[config.mk]
export PLATFORM = ihp-sg13g2
export DESIGN_NAME = uart_rx_64
export DESIGN_NICKNAME = d
export VERILOG_FILES = /design/src/rtl/atomik_uart_pkg.sv /design/src/rtl/uart_rx_byte.sv /design/src/rtl/uart_rx_64.sv
export SDC_FILE = /design/constraint.sdc
export NUM_CORES = 1
export LEC_CHECK = 0
export ABC_CLOCK_PERIOD_IN_PS = 1700
export BUFFER_PORTS_ARGS = -buffer_cell sg13g2_buf_2
export CAP_MARGIN = 20
export CORE_ASPECT_RATIO = 0.6
export CORE_MARGIN = 30
export CORE_UTILIZATION = 45
export CTS_CLUSTER_SIZE = 4
export DETAILED_ROUTE_END_ITERATION = 12
export PLACE_DENSITY = 0.73
export SETUP_SLACK_MARGIN = 0.02
export SYNTH_ARGS = -nofsm -noshare
export SYNTH_HDL_FRONTEND = slang
export SYNTH_SLANG_ARGS = --single-unit
[constraint.sdc]
create_clock -name clk -period 1.7 [get_ports clk]
set_input_delay 0.34 -clock clk [delete_from_list [all_inputs] [get_ports clk]]
set_output_delay 0.34 -clock clk [all_outputs]
set_load 0.1 [all_outputs]
[src/rtl/atomik_uart_pkg.sv]
// Shared definitions for the ATOMiK 64-bit UART pair: byte-FSM state codes,
// word geometry and the bit-period helper.
package atomik_uart_pkg;

    localparam logic [2:0] ST_IDLE      = 3'd0;
    localparam logic [2:0] ST_START     = 3'd1;
    localparam logic [2:0] ST_DATA      = 3'd2;
    localparam logic [2:0] ST_STOP      = 3'd3;
    localparam logic [2:0] ST_WAIT_HIGH = 3'd4;

    localparam int BYTES_PER_WORD = 8;

    function automatic int clks_per_bit(input int clk_freq, input int baud_rate);
        return clk_freq / baud_rate;
    endfunction

endpackage

[src/rtl/uart_rx_byte.sv]
// 8N1 byte receiver: 2-FF synchronizer, mid-bit sampling FSM and framing check.
// byte_done and start_accepted are same-cycle strobes for the word assembler.
module uart_rx_byte
    import atomik_uart_pkg::*;
#(
    parameter int CLKS_PER_BIT = 234
) (
    input  logic       clk,
    input  logic       rst_n,
    input  logic       rx_line,
    output logic [7:0] byte_data,
    output logic       byte_done,
    output logic       start_accepted,
    output logic       fsm_idle,
    output logic       rx_busy,
    output logic       frame_error
);

    localparam int HALF_BIT = CLKS_PER_BIT / 2;
    localparam int CNT_W    = $clog2(CLKS_PER_BIT + 1);

    logic             sync1_reg;
    logic             sync2_reg;
    logic [1:0]       warm_reg;
    logic             armed_reg;
    logic [2:0]       state_reg;
    logic [CNT_W-1:0] cnt_reg;
    logic [2:0]       bit_reg;
    logic [7:0]       shift_reg;
    logic             busy_reg;
    logic             fe_reg;

    logic line;
    logic ready;
    logic half_tick;
    logic bit_tick;

    assign line      = sync2_reg;
    // The synchronizer holds reset values for two edges after release.
    assign ready     = (warm_reg == 2'd2);
    assign half_tick = (cnt_reg == CNT_W'(HALF_BIT - 1));
    assign bit_tick  = (cnt_reg == CNT_W'(CLKS_PER_BIT - 1));

    assign fsm_idle       = (state_reg == ST_IDLE);
    assign start_accepted = fsm_idle && ready && armed_reg && !line;
    assign byte_done      = (state_reg == ST_STOP) && bit_tick && line;
    assign byte_data      = shift_reg;
    assign rx_busy        = busy_reg;
    assign frame_error    = fe_reg;

    always_ff @(posedge clk) begin
        if (!rst_n) begin
            sync1_reg <= 1'b1;
            sync2_reg <= 1'b1;
            warm_reg  <= 2'd0;
            armed_reg <= 1'b1;
            state_reg <= ST_IDLE;
            cnt_reg   <= '0;
            bit_reg   <= 3'd0;
            shift_reg <= 8'd0;
            busy_reg  <= 1'b0;
            fe_reg    <= 1'b0;
        end else begin
            sync1_reg <= rx_line;
            sync2_reg <= sync1_reg;
            fe_reg    <= 1'b0;
            if (warm_reg != 2'd2)
                warm_reg <= warm_reg + 2'd1;
            // First genuine line sample after reset: a low line must not start a byte.
            if (warm_reg == 2'd1)
                armed_reg <= sync1_reg;

            case (state_reg)
                ST_IDLE: begin
                    if (ready && !line) begin
                        if (armed_reg) begin
                            state_reg <= ST_START;
                            cnt_reg   <= '0;
                            busy_reg  <= 1'b1;
                        end else begin
                            state_reg <= ST_WAIT_HIGH;
                        end
                    end
                end
                ST_START: begin
                    if (half_tick) begin
                        cnt_reg <= '0;
                        if (!line) begin
                            state_reg <= ST_DATA;
                            bit_reg   <= 3'd0;
                        end else begin
                            state_reg <= ST_IDLE;
                            busy_reg  <= 1'b0;
                        end
                    end else begin
                        cnt_reg <= cnt_reg + 1'b1;
                    end
                end
                ST_DATA: begin
                    if (bit_tick) begin
                        cnt_reg   <= '0;
                        shift_reg <= {line, shift_reg[7:1]};
                        if (bit_reg == 3'd7)
                            state_reg <= ST_STOP;
                        else
                            bit_reg <= bit_reg + 3'd1;
                    end else begin
                        cnt_reg <= cnt_reg + 1'b1;
                    end
                end
                ST_STOP: begin
                    if (bit_tick) begin
                        cnt_reg  <= '0;
                        busy_reg <= 1'b0;
                        if (line) begin
                            state_reg <= ST_IDLE;
                        end else begin
                            fe_reg    <= 1'b1;
                            state_reg <= ST_WAIT_HIGH;
                        end
                    end else begin
                        cnt_reg <= cnt_reg + 1'b1;
                    end
                end
                ST_WAIT_HIGH: begin
                    if (line) begin
                        state_reg <= ST_IDLE;
                        armed_reg <= 1'b1;
                    end
                end
                default: begin
                    state_reg <= ST_IDLE;
                    busy_reg  <= 1'b0;
                end
            endcase
        end
    end

endmodule

[src/rtl/uart_rx_64.sv]
// Reassembles eight received bytes (first byte in the MSBs) into a 64-bit word
// and discards partial words after an inter-byte idle timeout.
module uart_rx_64
    import atomik_uart_pkg::*;
#(
    parameter int CLK_FREQ     = 27_000_000,
    parameter int BAUD_RATE    = 115200,
    parameter int TIMEOUT_BITS = 20
) (
    input  logic        clk,
    input  logic        rst_n,
    input  logic        rx_line,
    output logic [63:0] data_out,
    output logic        data_valid,
    output logic        rx_busy,
    output logic        frame_error,
    output logic        timeout_error
);

    localparam int CLKS_PER_BIT   = clks_per_bit(CLK_FREQ, BAUD_RATE);
    localparam int TIMEOUT_CYCLES = TIMEOUT_BITS * CLKS_PER_BIT;
    localparam int TCNT_W         = $clog2(TIMEOUT_CYCLES + 1);
    localparam int IDX_W          = $clog2(BYTES_PER_WORD);

    logic [7:0] byte_data;
    logic       byte_done;
    logic       start_accepted;
    logic       fsm_idle;

    uart_rx_byte #(
        .CLKS_PER_BIT(CLKS_PER_BIT)
    ) u_byte (
        .clk            (clk),
        .rst_n          (rst_n),
        .rx_line        (rx_line),
        .byte_data      (byte_data),
        .byte_done      (byte_done),
        .start_accepted (start_accepted),
        .fsm_idle       (fsm_idle),
        .rx_busy        (rx_busy),
        .frame_error    (frame_error)
    );

    logic [IDX_W-1:0]  idx_reg;
    logic [TCNT_W-1:0] idle_cnt_reg;
    logic [63:0]       data_out_reg;
    logic              valid_reg;
    logic              timeout_reg;
    logic [7:0]        lane_reg [0:BYTES_PER_WORD-2];
    logic [63:0]       word_next;
    logic              timeout_hit;
    logic              last_byte;

    assign timeout_hit = fsm_idle && (idx_reg != '0) &&
                         (idle_cnt_reg == TCNT_W'(TIMEOUT_CYCLES - 1));
    assign last_byte   = (idx_reg == IDX_W'(BYTES_PER_WORD - 1));

    // Bytes 0..6 park in lanes; the eighth byte goes straight into data_out.
    genvar gi;
    generate
        for (gi = 0; gi < BYTES_PER_WORD - 1; gi++) begin : g_lane
            always_ff @(posedge clk) begin
                if (!rst_n)
                    lane_reg[gi] <= 8'd0;
                else if (byte_done && idx_reg == IDX_W'(gi))
                    lane_reg[gi] <= byte_data;
            end
            assign word_next[(BYTES_PER_WORD - 1 - gi) * 8 +: 8] = lane_reg[gi];
        end
    endgenerate
    assign word_next[7:0] = byte_data;

    always_ff @(posedge clk) begin
        if (!rst_n) begin
            idx_reg      <= '0;
            idle_cnt_reg <= '0;
            data_out_reg <= 64'd0;
            valid_reg    <= 1'b0;
            timeout_reg  <= 1'b0;
        end else begin
            valid_reg   <= 1'b0;
            timeout_reg <= 1'b0;

            // Timeout beats a coincident start edge, so that byte opens a fresh word.
            if (timeout_hit) begin
                timeout_reg  <= 1'b1;
                idx_reg      <= '0;
                idle_cnt_reg <= '0;
            end else if (start_accepted) begin
                idle_cnt_reg <= '0;
            end else if (fsm_idle && idx_reg != '0) begin
                idle_cnt_reg <= idle_cnt_reg + 1'b1;
            end

            if (frame_error) begin
                idx_reg <= '0;
            end else if (byte_done) begin
                if (last_byte) begin
                    data_out_reg <= word_next;
                    valid_reg    <= 1'b1;
                    idx_reg      <= '0;
                end else begin
                    idx_reg <= idx_reg + 1'b1;
                end
            end
        end
    end

    assign data_out      = data_out_reg;
    assign data_valid    = valid_reg;
    assign timeout_error = timeout_reg;

endmodule

==> flow_summary.yaml, run 1 <==
run_status:
  outcome: "finished with violations"
  violations: "fanout limit"
power:
  p_per_area_mw_per_mm2: 551
  p_leak_nw: 937
  irDropWorstVdd_mv: 23.0
  total_power_mw: 9.75
placed_design:
  gp_congestion: 0.503
  post-place-ws_ps: 159
  detailed_place_hpwl_um: 20400
  io_buffers: 70
finish:
  n_fill_cell: 1669
  diodes: 0
  regArea_mm2: 0.00818
  multi_input_comb_area_mm2: 0.00530
  layout.nets: 1149
  drive_above_1_share_pct: 12.9
  syn2layout_area_growth_pct: 24.4
  largest_reg_flops: 64
global_routing:
  grt_use_total_pct: 6.19
  antenna_found_initial: 0
  grt_start_max_net_pins: 17
  grt_overflow: 0
  grt_first_pass_wirelength_um: 41900
  grt_pass1_vias: 6459
route:
  detail-route-antenna-nets: 0
  drtIter0Drc: 212
  via_per_inst: 5.30
  wire_per_inst_um: 23.1
  dr_total_vias: 6098
  first_pass_iters: 4
  drc: 0
  wl_um: 26600
floorplan:
  core_mm2: 0.0312
  start_util_pct: 45.7
  nWellTaps: 0
  die_h_um: 198
  fp.dieW_um: 290
  rows: 36
  ios: 71
  die-area_mm2: 0.0573
sta:
  max-slew-margin-rel_pct: 85.8
  rsz0062_at_grt: "no"
  hold_viol: 0
  worst_pin_slew_ps: 356
  period_needed_ps: 1540
  max_freq_mhz: 649
  fin_ws_ps: 158
  period_share_pct: 90.7
  finClkSkew_ps: 6.57
  setup_viol_count_final: 0
  final_max_slew_viol_count: 0
  finalSetupTns_ps: 0
  drv_fanout: 1
clock_tree:
  clock_path_buffers: 3
  cts_tree: "built"
  post_cts_resized: 0
  htreeDepth: 5
  cts-buffers-inserted: 49
  clkTransAtPathRegs_ps: 30
  clock-sinks: 167
  clock-root-buffer: "buf_8"
  insertion_delay_ps: 370
critical_path:
  cp_max_fo: 6
  cp.required_ps: 1930
  path_class: "reg2reg"
  arrival_ps: 1780
  cp-start-kind: "flip-flop"
  end_kind: "flip-flop"
logic_synthesis:
  synth_top_cell_area_share_pct: 57.5
  synth_area_leaders: "dfrbpq_1 57%, nand2_1 10%, nand2b_1 5.4%"
  synth_cell_types: 37
  ys_ff_latch: 167
  synth_sequential_area_ratio_pct: 57.5
  synth_most_common_cell: "nand2_1"
  synthesis.area_mm2: 0.0142
  synth_top_cell_by_area: "dfrbpq_1"
  yosys_warnings: 2
  synthFlopType: "dfrbpq_1"
  synthCells: 826
  synth_common_cells: "197 x nand2_1, 167 x dfrbpq_1, 84 x nand2b_1"
  synth_area_per_cell_um2: 17.2
flow_run:
  max_cap_viol_count: 0
hold_path:
  hp-class: "in2reg"
logic make-up after synthesis:
group                     after synthesis  synth area share (%)
buffers and inverters                  74                  5.20
muxes                                   3                 0.382
AOI/OAI and AO/OA                     152                  9.96
and+or+nand+nor                       410                  25.0
other                                   1                0.0510
xor gates and xnor gates               19                  1.94
DFF                                   167                  57.5
worst max-delay path: stages, from the launching register on:
cell      delay (ps)
dfrbpq_1         220
nand2b_2         140
or4_1            250
buf_1            170
nor4_2           260
buf_1            210
nand2_1          100
o21ai_1           60
through the flow:
stage,hold WS [ps],util (%),instance area (um2),cells
floorplan,263,-,15400,992
global placement,276,51.8,16200,1094
detailed placement,279,51.8,16200,1094
CTS,125,56.8,17700,1150
global route,119,56.8,17700,1151
finish,146,56.8,17700,1151
worst paths after layout:
check	start	end	slack, ps	cells past startpoint
setup reg to reg	u_byte.cnt_reg[2]	lane_reg[6][0]	160	7
setup / recovery	u_byte.cnt_reg[2]	lane_reg[6][0]	160	7
hold / removal	rx_line	u_byte.sync1_reg	150	2
hold reg to reg	u_byte.sync1_reg	u_byte.line	280	1
layout by cell type, fill, tap and decap left out, types with 7 or more instances in the layout:
master,Yosys,final
tiehi,1,167
dfrbpq_1,167,167
or2_1,7,7
xor2_1,9,9
nand2_1,197,197
nor4_2,7,7
xnor2_1,10,10
buf_16,1,16
nor3_1,13,13
nor2_1,25,25
buf_2,22,78
nand2b_1,84,84
nor4_1,7,7
buf_8,7,35
a21oi_1,80,80
inv_1,10,17
nand3b_1,7,7
o21ai_1,62,62
nand3_1,21,21
buf_1,30,84
final cells by class:
type | instances | share of cell area, %
sequential | 167 | 46.2
multi-input combinational | 584 | 30.0
clock buffer | 49 | 8.50
timing repair buffer | 167 | 7.95
tie | 167 | 6.85
inverter | 10 | 0.308
clock inverter | 7 | 0.215
per-layer routing:
layer,up-vias,global-route usage [%],routed length (um)
Metal5,-,0,0
Metal4,0,0,288
Metal3,64,11.3,13200
Metal2,2674,13.7,13200
Metal1,3360,-,-
report_power, final:
part           switching [mW]  total, mW  internal (mW)
registers              0.0306       5.39           5.36
logic                   0.196      0.281         0.0850
clock network            1.28       4.08           2.80
timing repair:
action                                  4_1_cts  5_1_grt
endpoints found under the setup margin        0        5
setup buffers                                 0        1
hold buffers                                  0        0
No activity file was read; power rests on OpenSTA's default activity.
==> run 2: changes to the inputs <==
--- a/config.mk
+++ b/config.mk
@@ -8,12 +8,14 @@
 export ABC_CLOCK_PERIOD_IN_PS = 1700
 export BUFFER_PORTS_ARGS = -buffer_cell sg13g2_buf_2
 export CAP_MARGIN = 20
-export CORE_ASPECT_RATIO = 0.6
+export CELL_PAD_IN_SITES_DETAIL_PLACEMENT = 1
+export CELL_PAD_IN_SITES_GLOBAL_PLACEMENT = 1
+export CORE_ASPECT_RATIO = 1.5
 export CORE_MARGIN = 30
 export CORE_UTILIZATION = 45
 export CTS_CLUSTER_SIZE = 4
 export DETAILED_ROUTE_END_ITERATION = 12
-export PLACE_DENSITY = 0.73
+export PLACE_DENSITY = 0.85
 export SETUP_SLACK_MARGIN = 0.02
 export SYNTH_ARGS = -nofsm -noshare
 export SYNTH_HDL_FRONTEND = slang
==> run 2 against run 1 <==
Against the previous run: the run still ends with fanout limit unresolved; non-clock buffer count shrank 2; combinational power barely moved; maximum frequency decreased by 0.68%; cell count down 0.17%; register-to-register slack is essentially flat; final area rose by 0.27%; total power grew 0.34%; wire length grew 10%; flip-flop and latch count unchanged; global-route usage is 0.85 points higher; via count rose by 4.9%; clock skew is 0.68 ps lower; largest cell class unchanged; largest power group unchanged.
==> flow_summary.yaml, run 2 (synthesis gave the netlist of run 1 again) <==
flow_run:
  max_cap_viol_count: 0
hold_path:
  hp-class: "in2reg"
finish:
  largest_reg_flops: 64
  diodes: 0
  layout_common_cells: "197 x nand2_1, 167 x dfrbpq_1, 167 x tiehi, 84 x nand2b_1"
  layout_commonest_cell: "nand2_1"
  instances_no_fill: 1149
  layout.nets: 1147
  drive_above_1_share_pct: 13.4
  final_core_util_pct: 56.8
  syn2layout_area_growth_pct: 24.7
sta:
  final_max_slew_viol_count: 0
  finalSetupTns_ps: 0
  finClkSkew_ps: 5.89
  max-slew-margin-rel_pct: 79.1
  drv_fanout: 1
  worst_pin_slew_ps: 525
  setup_viol_count_final: 0
  period_share_pct: 91.3
  hold_viol: 0
  fin_ws_ps: 148
  max_freq_mhz: 644
  period_needed_ps: 1550
  rsz0062_at_grt: "yes"
critical_path:
  cp_max_fo: 7
  cp.required_ps: 1930
  cp.buffers_inverters: 3
  path_class: "reg2reg"
  crit_family: "simple AND/OR/NAND/NOR gates"
  arrival_ps: 1780
  critPathSlowestCell: "dfrbpq_1"
  max_stage_delay_ps: 240
  cp-start-kind: "flip-flop"
  crit_chain: "nor2b_2, nand3_1, buf_2, nor4_2, buf_8, buf_1, nand2_1, o21ai_1"
  end_kind: "flip-flop"
global_routing:
  grt_pass1_vias: 6638
  grt_start_max_net_pins: 17
  antenna_found_initial: 0
  grt_use_total_pct: 7.03
  grt_first_pass_wirelength_um: 46500
  grt_overflow: 0
clock_tree:
  clock_path_buffers: 3
  clock-root-buffer: "buf_8"
  post_cts.repair.setup_buffers: 0
  clock-sinks: 167
  cts-buffers-inserted: 49
  clkTransAtPathRegs_ps: 30
  insertion_delay_ps: 370
  htreeDepth: 5
  cts_tree: "built"
placed_design:
  gp_congestion: 0.514
  detailed_place_hpwl_um: 21700
  place_inst: 1093
  io_buffers: 70
  post-place-ws_ps: 146
power:
  total_power_mw: 9.78
  p_leak_nw: 819
  irDropWorstVdd_mv: 11.1
  p_per_area_mw_per_mm2: 551
floorplan:
  start_util_pct: 45.6
  fp.dieW_um: 205
  rows: 57
  core_mm2: 0.0312
  ios: 71
  nWellTaps: 0
  die-area_mm2: 0.0570
  die_h_um: 278
run_status:
  outcome: "finished with violations"
  violations: "fanout limit"
route:
  wire_per_inst_um: 25.6
  dr_total_vias: 6394
  drc: 0
  wl_um: 29400
  detail-route-antenna-nets: 0
  via_per_inst: 5.56
  first_pass_iters: 5
  drtIter0Drc: 341
==> run 2: cell count changes in the layout (fill, tap and decap cells not counted) <==
cell	change
buf_8	+4
buf_4	-1
buf_2	+2
buf_1	-7
==> run 2: cell type report <==
cell class / count / area, um2
Multi-Input combinational cell: 584 / 5300
Tie cell: 167 / 1210
Clock inverter: 7 / 38.1
Sequential cell: 167 / 8180
Clock buffer: 49 / 1500
Fill cell: 2087 / 13500
Inverter: 10 / 54.4
Timing Repair Buffer: 165 / 1460
==> run 2: power breakdown <==
| group | switching, mW | internal (mW) |
|---|---|---|
| registers | 0.0291 | 5.36 |
| logic | 0.193 | 0.0841 |
| clock network | 1.32 | 2.80 |
| total | 1.54 | 8.24 |
==> run 2: repair_timing <==
action,in CTS,in global routing
endpoints found under the setup margin,0,10
gates resized for setup,0,3
hold buffers,0,0
==> run 2: stage by stage <==
stage,hold WS (ps),cell area [um2]
global route,99.3,17700
detailed placement,279,16200
CTS,114,17700
global placement,282,16200
floorplan,263,15400
finish,133,17700
==> run 2: worst register-to-register path, delay by kind of cell (launching register included) <==
family | cells | stage delay [ps]
AOI/OAI and AO/OA | 1 | 70
and+or+nand+nor | 4 | 660
buffers and inverters | 3 | 450
DFF | 1 | 240
==> run 2: path summary, 6_finish.rpt <==
kind	start	to	slack (ps)	cells after the start
max reg2reg	u_byte.state_reg[1]	lane_reg[3][4]	150	8
max	u_byte.state_reg[1]	lane_reg[3][4]	150	8
min reg2reg	u_byte.sync1_reg	u_byte.line	280	1
min	rx_line	u_byte.sync1_reg	130	2
==> run 2: metal layers <==
| metal | part of all wire (%) | up-vias | track usage (%) | wire length (um) |
|---|---|---|---|---|
| Metal2 | 62 | 2911 | 20.7 | 18200 |
| Metal1 | - | 3359 | - | - |
| Metal3 | 35 | 122 | 8.77 | 10400 |
| Metal4 | 2.9 | 2 | 0 | 847 |
| Metal5 | 0.0068 | - | 0 | 2 |
==> run 3: changes to the inputs <==
--- a/config.mk
+++ b/config.mk
@@ -15,8 +15,9 @@
 export CORE_UTILIZATION = 45
 export CTS_CLUSTER_SIZE = 4
 export DETAILED_ROUTE_END_ITERATION = 12
-export PLACE_DENSITY = 0.85
+export PLACE_DENSITY = 0.84
 export SETUP_SLACK_MARGIN = 0.02
 export SYNTH_ARGS = -nofsm -noshare
 export SYNTH_HDL_FRONTEND = slang
+export SYNTH_HIERARCHICAL = 1
 export SYNTH_SLANG_ARGS = --single-unit
==> run 3 against run 2 <==
Against the previous run: the flow finishes with violations (fanout limit, setup timing); total power down 1.6%; first-iteration DRC count up 1.5%; hold slack worse by 4.6 ps; largest power group unchanged; highest routed layer unchanged; sequential power down 0.7%; sequential share of layout area down 1.4 points; cell count down 1.9%.
==> flow_summary.yaml, run 3 <==
sta:
  finClkSkew_ps: 15.1
  worst_pin_slew_ps: 380
  final_max_slew_viol_count: 0
  fin_ws_ps: -2.42
  period_share_pct: 100
  drv_fanout: 1
  hold_viol: 0
  max_freq_mhz: 587
  period_needed_ps: 1700
  setup_viol_count_final: 1
  whs_ps: 128
  max-slew-margin-rel_pct: 84.8
  rsz0062_at_grt: "yes"
  finalSetupTns_ps: -2.42
logic_synthesis:
  synth_top_cell_area_share_pct: 56.2
  synth_sequential_area_ratio_pct: 56.2
  synthFlopType: "dfrbpq_1"
  synth_most_common_cell: "dfrbpq_1"
  synthesis.area_mm2: 0.0146
  synth_compound_area_share_pct: 6.60
  synth_common_cells: "167 x dfrbpq_1, 131 x nand2_1, 71 x o21ai_1"
  synth_top_cell_by_area: "dfrbpq_1"
  synth_cell_types: 38
  synth_area_leaders: "dfrbpq_1 56%, mux2_1 8.2%, nand2_1 6.5%"
  synth_area_per_cell_um2: 18.6
  ys_ff_latch: 167
  yosys_warnings: 117
  synthSimpleGateAreaFrac_pct: 21.7
  synth_comb_area_leader: "simple AND/OR/NAND/NOR gates"
  synthCells: 782
  synth_mux_area_share_pct: 8.22
  synth-xor-area-share_pct: 1.69
flow_run:
  max_cap_viol_count: 0
finish:
  layout.nets: 1125
  largest_reg_flops: 64
  diodes: 0
  drive_above_1_share_pct: 15.5
  layout_common_cells: "167 x dfrbpq_1, 167 x tiehi, 129 x nand2_1, 82 x buf_2, 78 x buf_1"
  syn2layout_area_growth_pct: 25.7
  fin_area_mm2: 0.0183
  final_core_util_pct: 57.0
  instances_no_fill: 1127
critical_path:
  r2r-start: "u_byte/cnt_reg[4]"
  cp-start-kind: "flip-flop"
  startpoint: "u_byte/cnt_reg[4]"
  crit_chain: "nand2b_2, or4_1, nor4_2, buf_2, nand3_1, buf_1, nor3_2, buf_2, nand2_1, o21ai_1"
  rrSetupSlack_ps: -2
  path_class: "reg2reg"
  path_common_cell: "buf_2"
  cp_max_fo: 8
  r2r-end: "lane_reg[4][3]"
  cp.required_ps: 1950
  critPathSlowestCell: "or4_1"
  r2r_cells: 10
  crit_path_end: "lane_reg[4][3]"
  end_kind: "flip-flop"
  max_stage_delay_ps: 260
  arrival_ps: 1950
global_routing:
  antenna_found_initial: 0
  grt_use_total_pct: 6.89
  grt_first_pass_wirelength_um: 45800
  grt_pass1_vias: 6479
  grt_start_max_net_pins: 17
  grt_overflow: 0
route:
  via_per_inst: 5.71
  detail-route-antenna-nets: 0
  first_pass_iters: 4
  dr_total_vias: 6433
  drc: 0
  wire_per_inst_um: 27.0
  drtIter0Drc: 346
  wl_um: 30400
floorplan:
  nWellTaps: 0
  ios: 71
  core_mm2: 0.0321
  start_util_pct: 45.4
  die_h_um: 280
  fp.dieW_um: 207
  rows: 58
  die-area_mm2: 0.0580
clock_tree:
  cts-buffers-inserted: 49
  clock-root-buffer: "buf_8"
  cts.hold.buffers_added: 0
  insertion_delay_ps: 380
  clock-sinks: 167
  clock_path_buffers: 3
  htreeDepth: 5
  cts_tree: "built"
  clkTransAtPathRegs_ps: 30
placed_design:
  gp_congestion: 0.477
  post-place-ws_ps: -46.7
  io_buffers: 70
  detailed_place_hpwl_um: 21000
  place_area_mm2: 0.0165
  place_inst: 1051
power:
  p_per_area_mw_per_mm2: 526
  irDropWorstVdd_mv: 33.9
  total_power_mw: 9.62
  p_leak_nw: 847
hold_path:
  hp-class: "in2reg"
run_status:
  outcome: "finished with violations"
  violations: "fanout limit, setup timing"
==> run 3: changes by cell type after synthesis, sizes merged, moves of 14 or more <==
cell / previous run / this run
and2: 6 / 70
nand2b: 86 / 15
a21oi: 80 / 19
nand2: 202 / 138
mux2: 3 / 66
nor3: 14 / 28
==> run 3: report_power, final <==
part	total (mW)	internal (mW)	switching, mW
Combinational	0.160	0.0393	0.121
Sequential	5.35	5.34	0.0122
Clock	4.11	2.80	1.31
Total	9.62	8.18	1.44
==> run 3: cells by family (layout without fill, tap and decap cells) <==
| kind of cell | Yosys count | in the layout |
|---|---|---|
| AND/OR/NAND/NOR | 358 | 358 |
| buffers and inverters | 70 | 250 |
| flip-flops | 167 | 167 |
| AO/OA/AOI/OAI | 102 | 102 |
| XOR/XNOR | 17 | 17 |
| other | 2 | 167 |
| multiplexers | 66 | 66 |
==> run 3: area by class of cell <==
class                   instances  area, um2
fillers                      2125      13800
inverters                      17       92.5
multi-input cells             543       5590
tie cells                     167       1210
clock inverters                 7       38.1
flip-flops and latches        167       8180
clock buffers                  49       1500
repair buffers                177       1680
==> run 3: worst max-delay path, delay by kind of cell (launching register included) <==
family                 cells  cell delay, ps
AOI/OAI and AO/OA          1              60
buffers and inverters      3             430
DFF                        1             170
and+or+nand+nor            6             930
==> run 3: layer usage <==
| metal | vias up | GRT usage (%) | wire [um] |
|---|---|---|---|
| Metal3 | 155 | 8.80 | 10800 |
| Metal5 | - | 0 | 1 |
| Metal1 | 3322 | - | - |
| Metal4 | 2 | 0.115 | 967 |
| Metal2 | 2954 | 19.9 | 18600 |
==> run 3: how the worst min path moves through the flow <==
stage,startpoint,end,slack (ps),depth (start not counted)
final,rx_line,u_byte/sync1_reg,130,2
after global routing,rx_line,u_byte/sync1_reg,120,2
after CTS,rx_line,u_byte/sync1_reg,120,2
after detailed placement,u_byte/sync1_reg,u_byte/line,280,1
after global placement,u_byte/sync1_reg,u_byte/line,280,1
after floorplan,u_byte/sync1_reg,u_byte/line,260,1
==> run 3: what timing repair did <==
item / 4_1_cts / 5_1_grt
setup buffers: 3 / 17
resized for setup: 2 / 19
endpoints found under the setup margin: 27 / 84
pin swaps: 2 / 7
gates cloned: 0 / 0
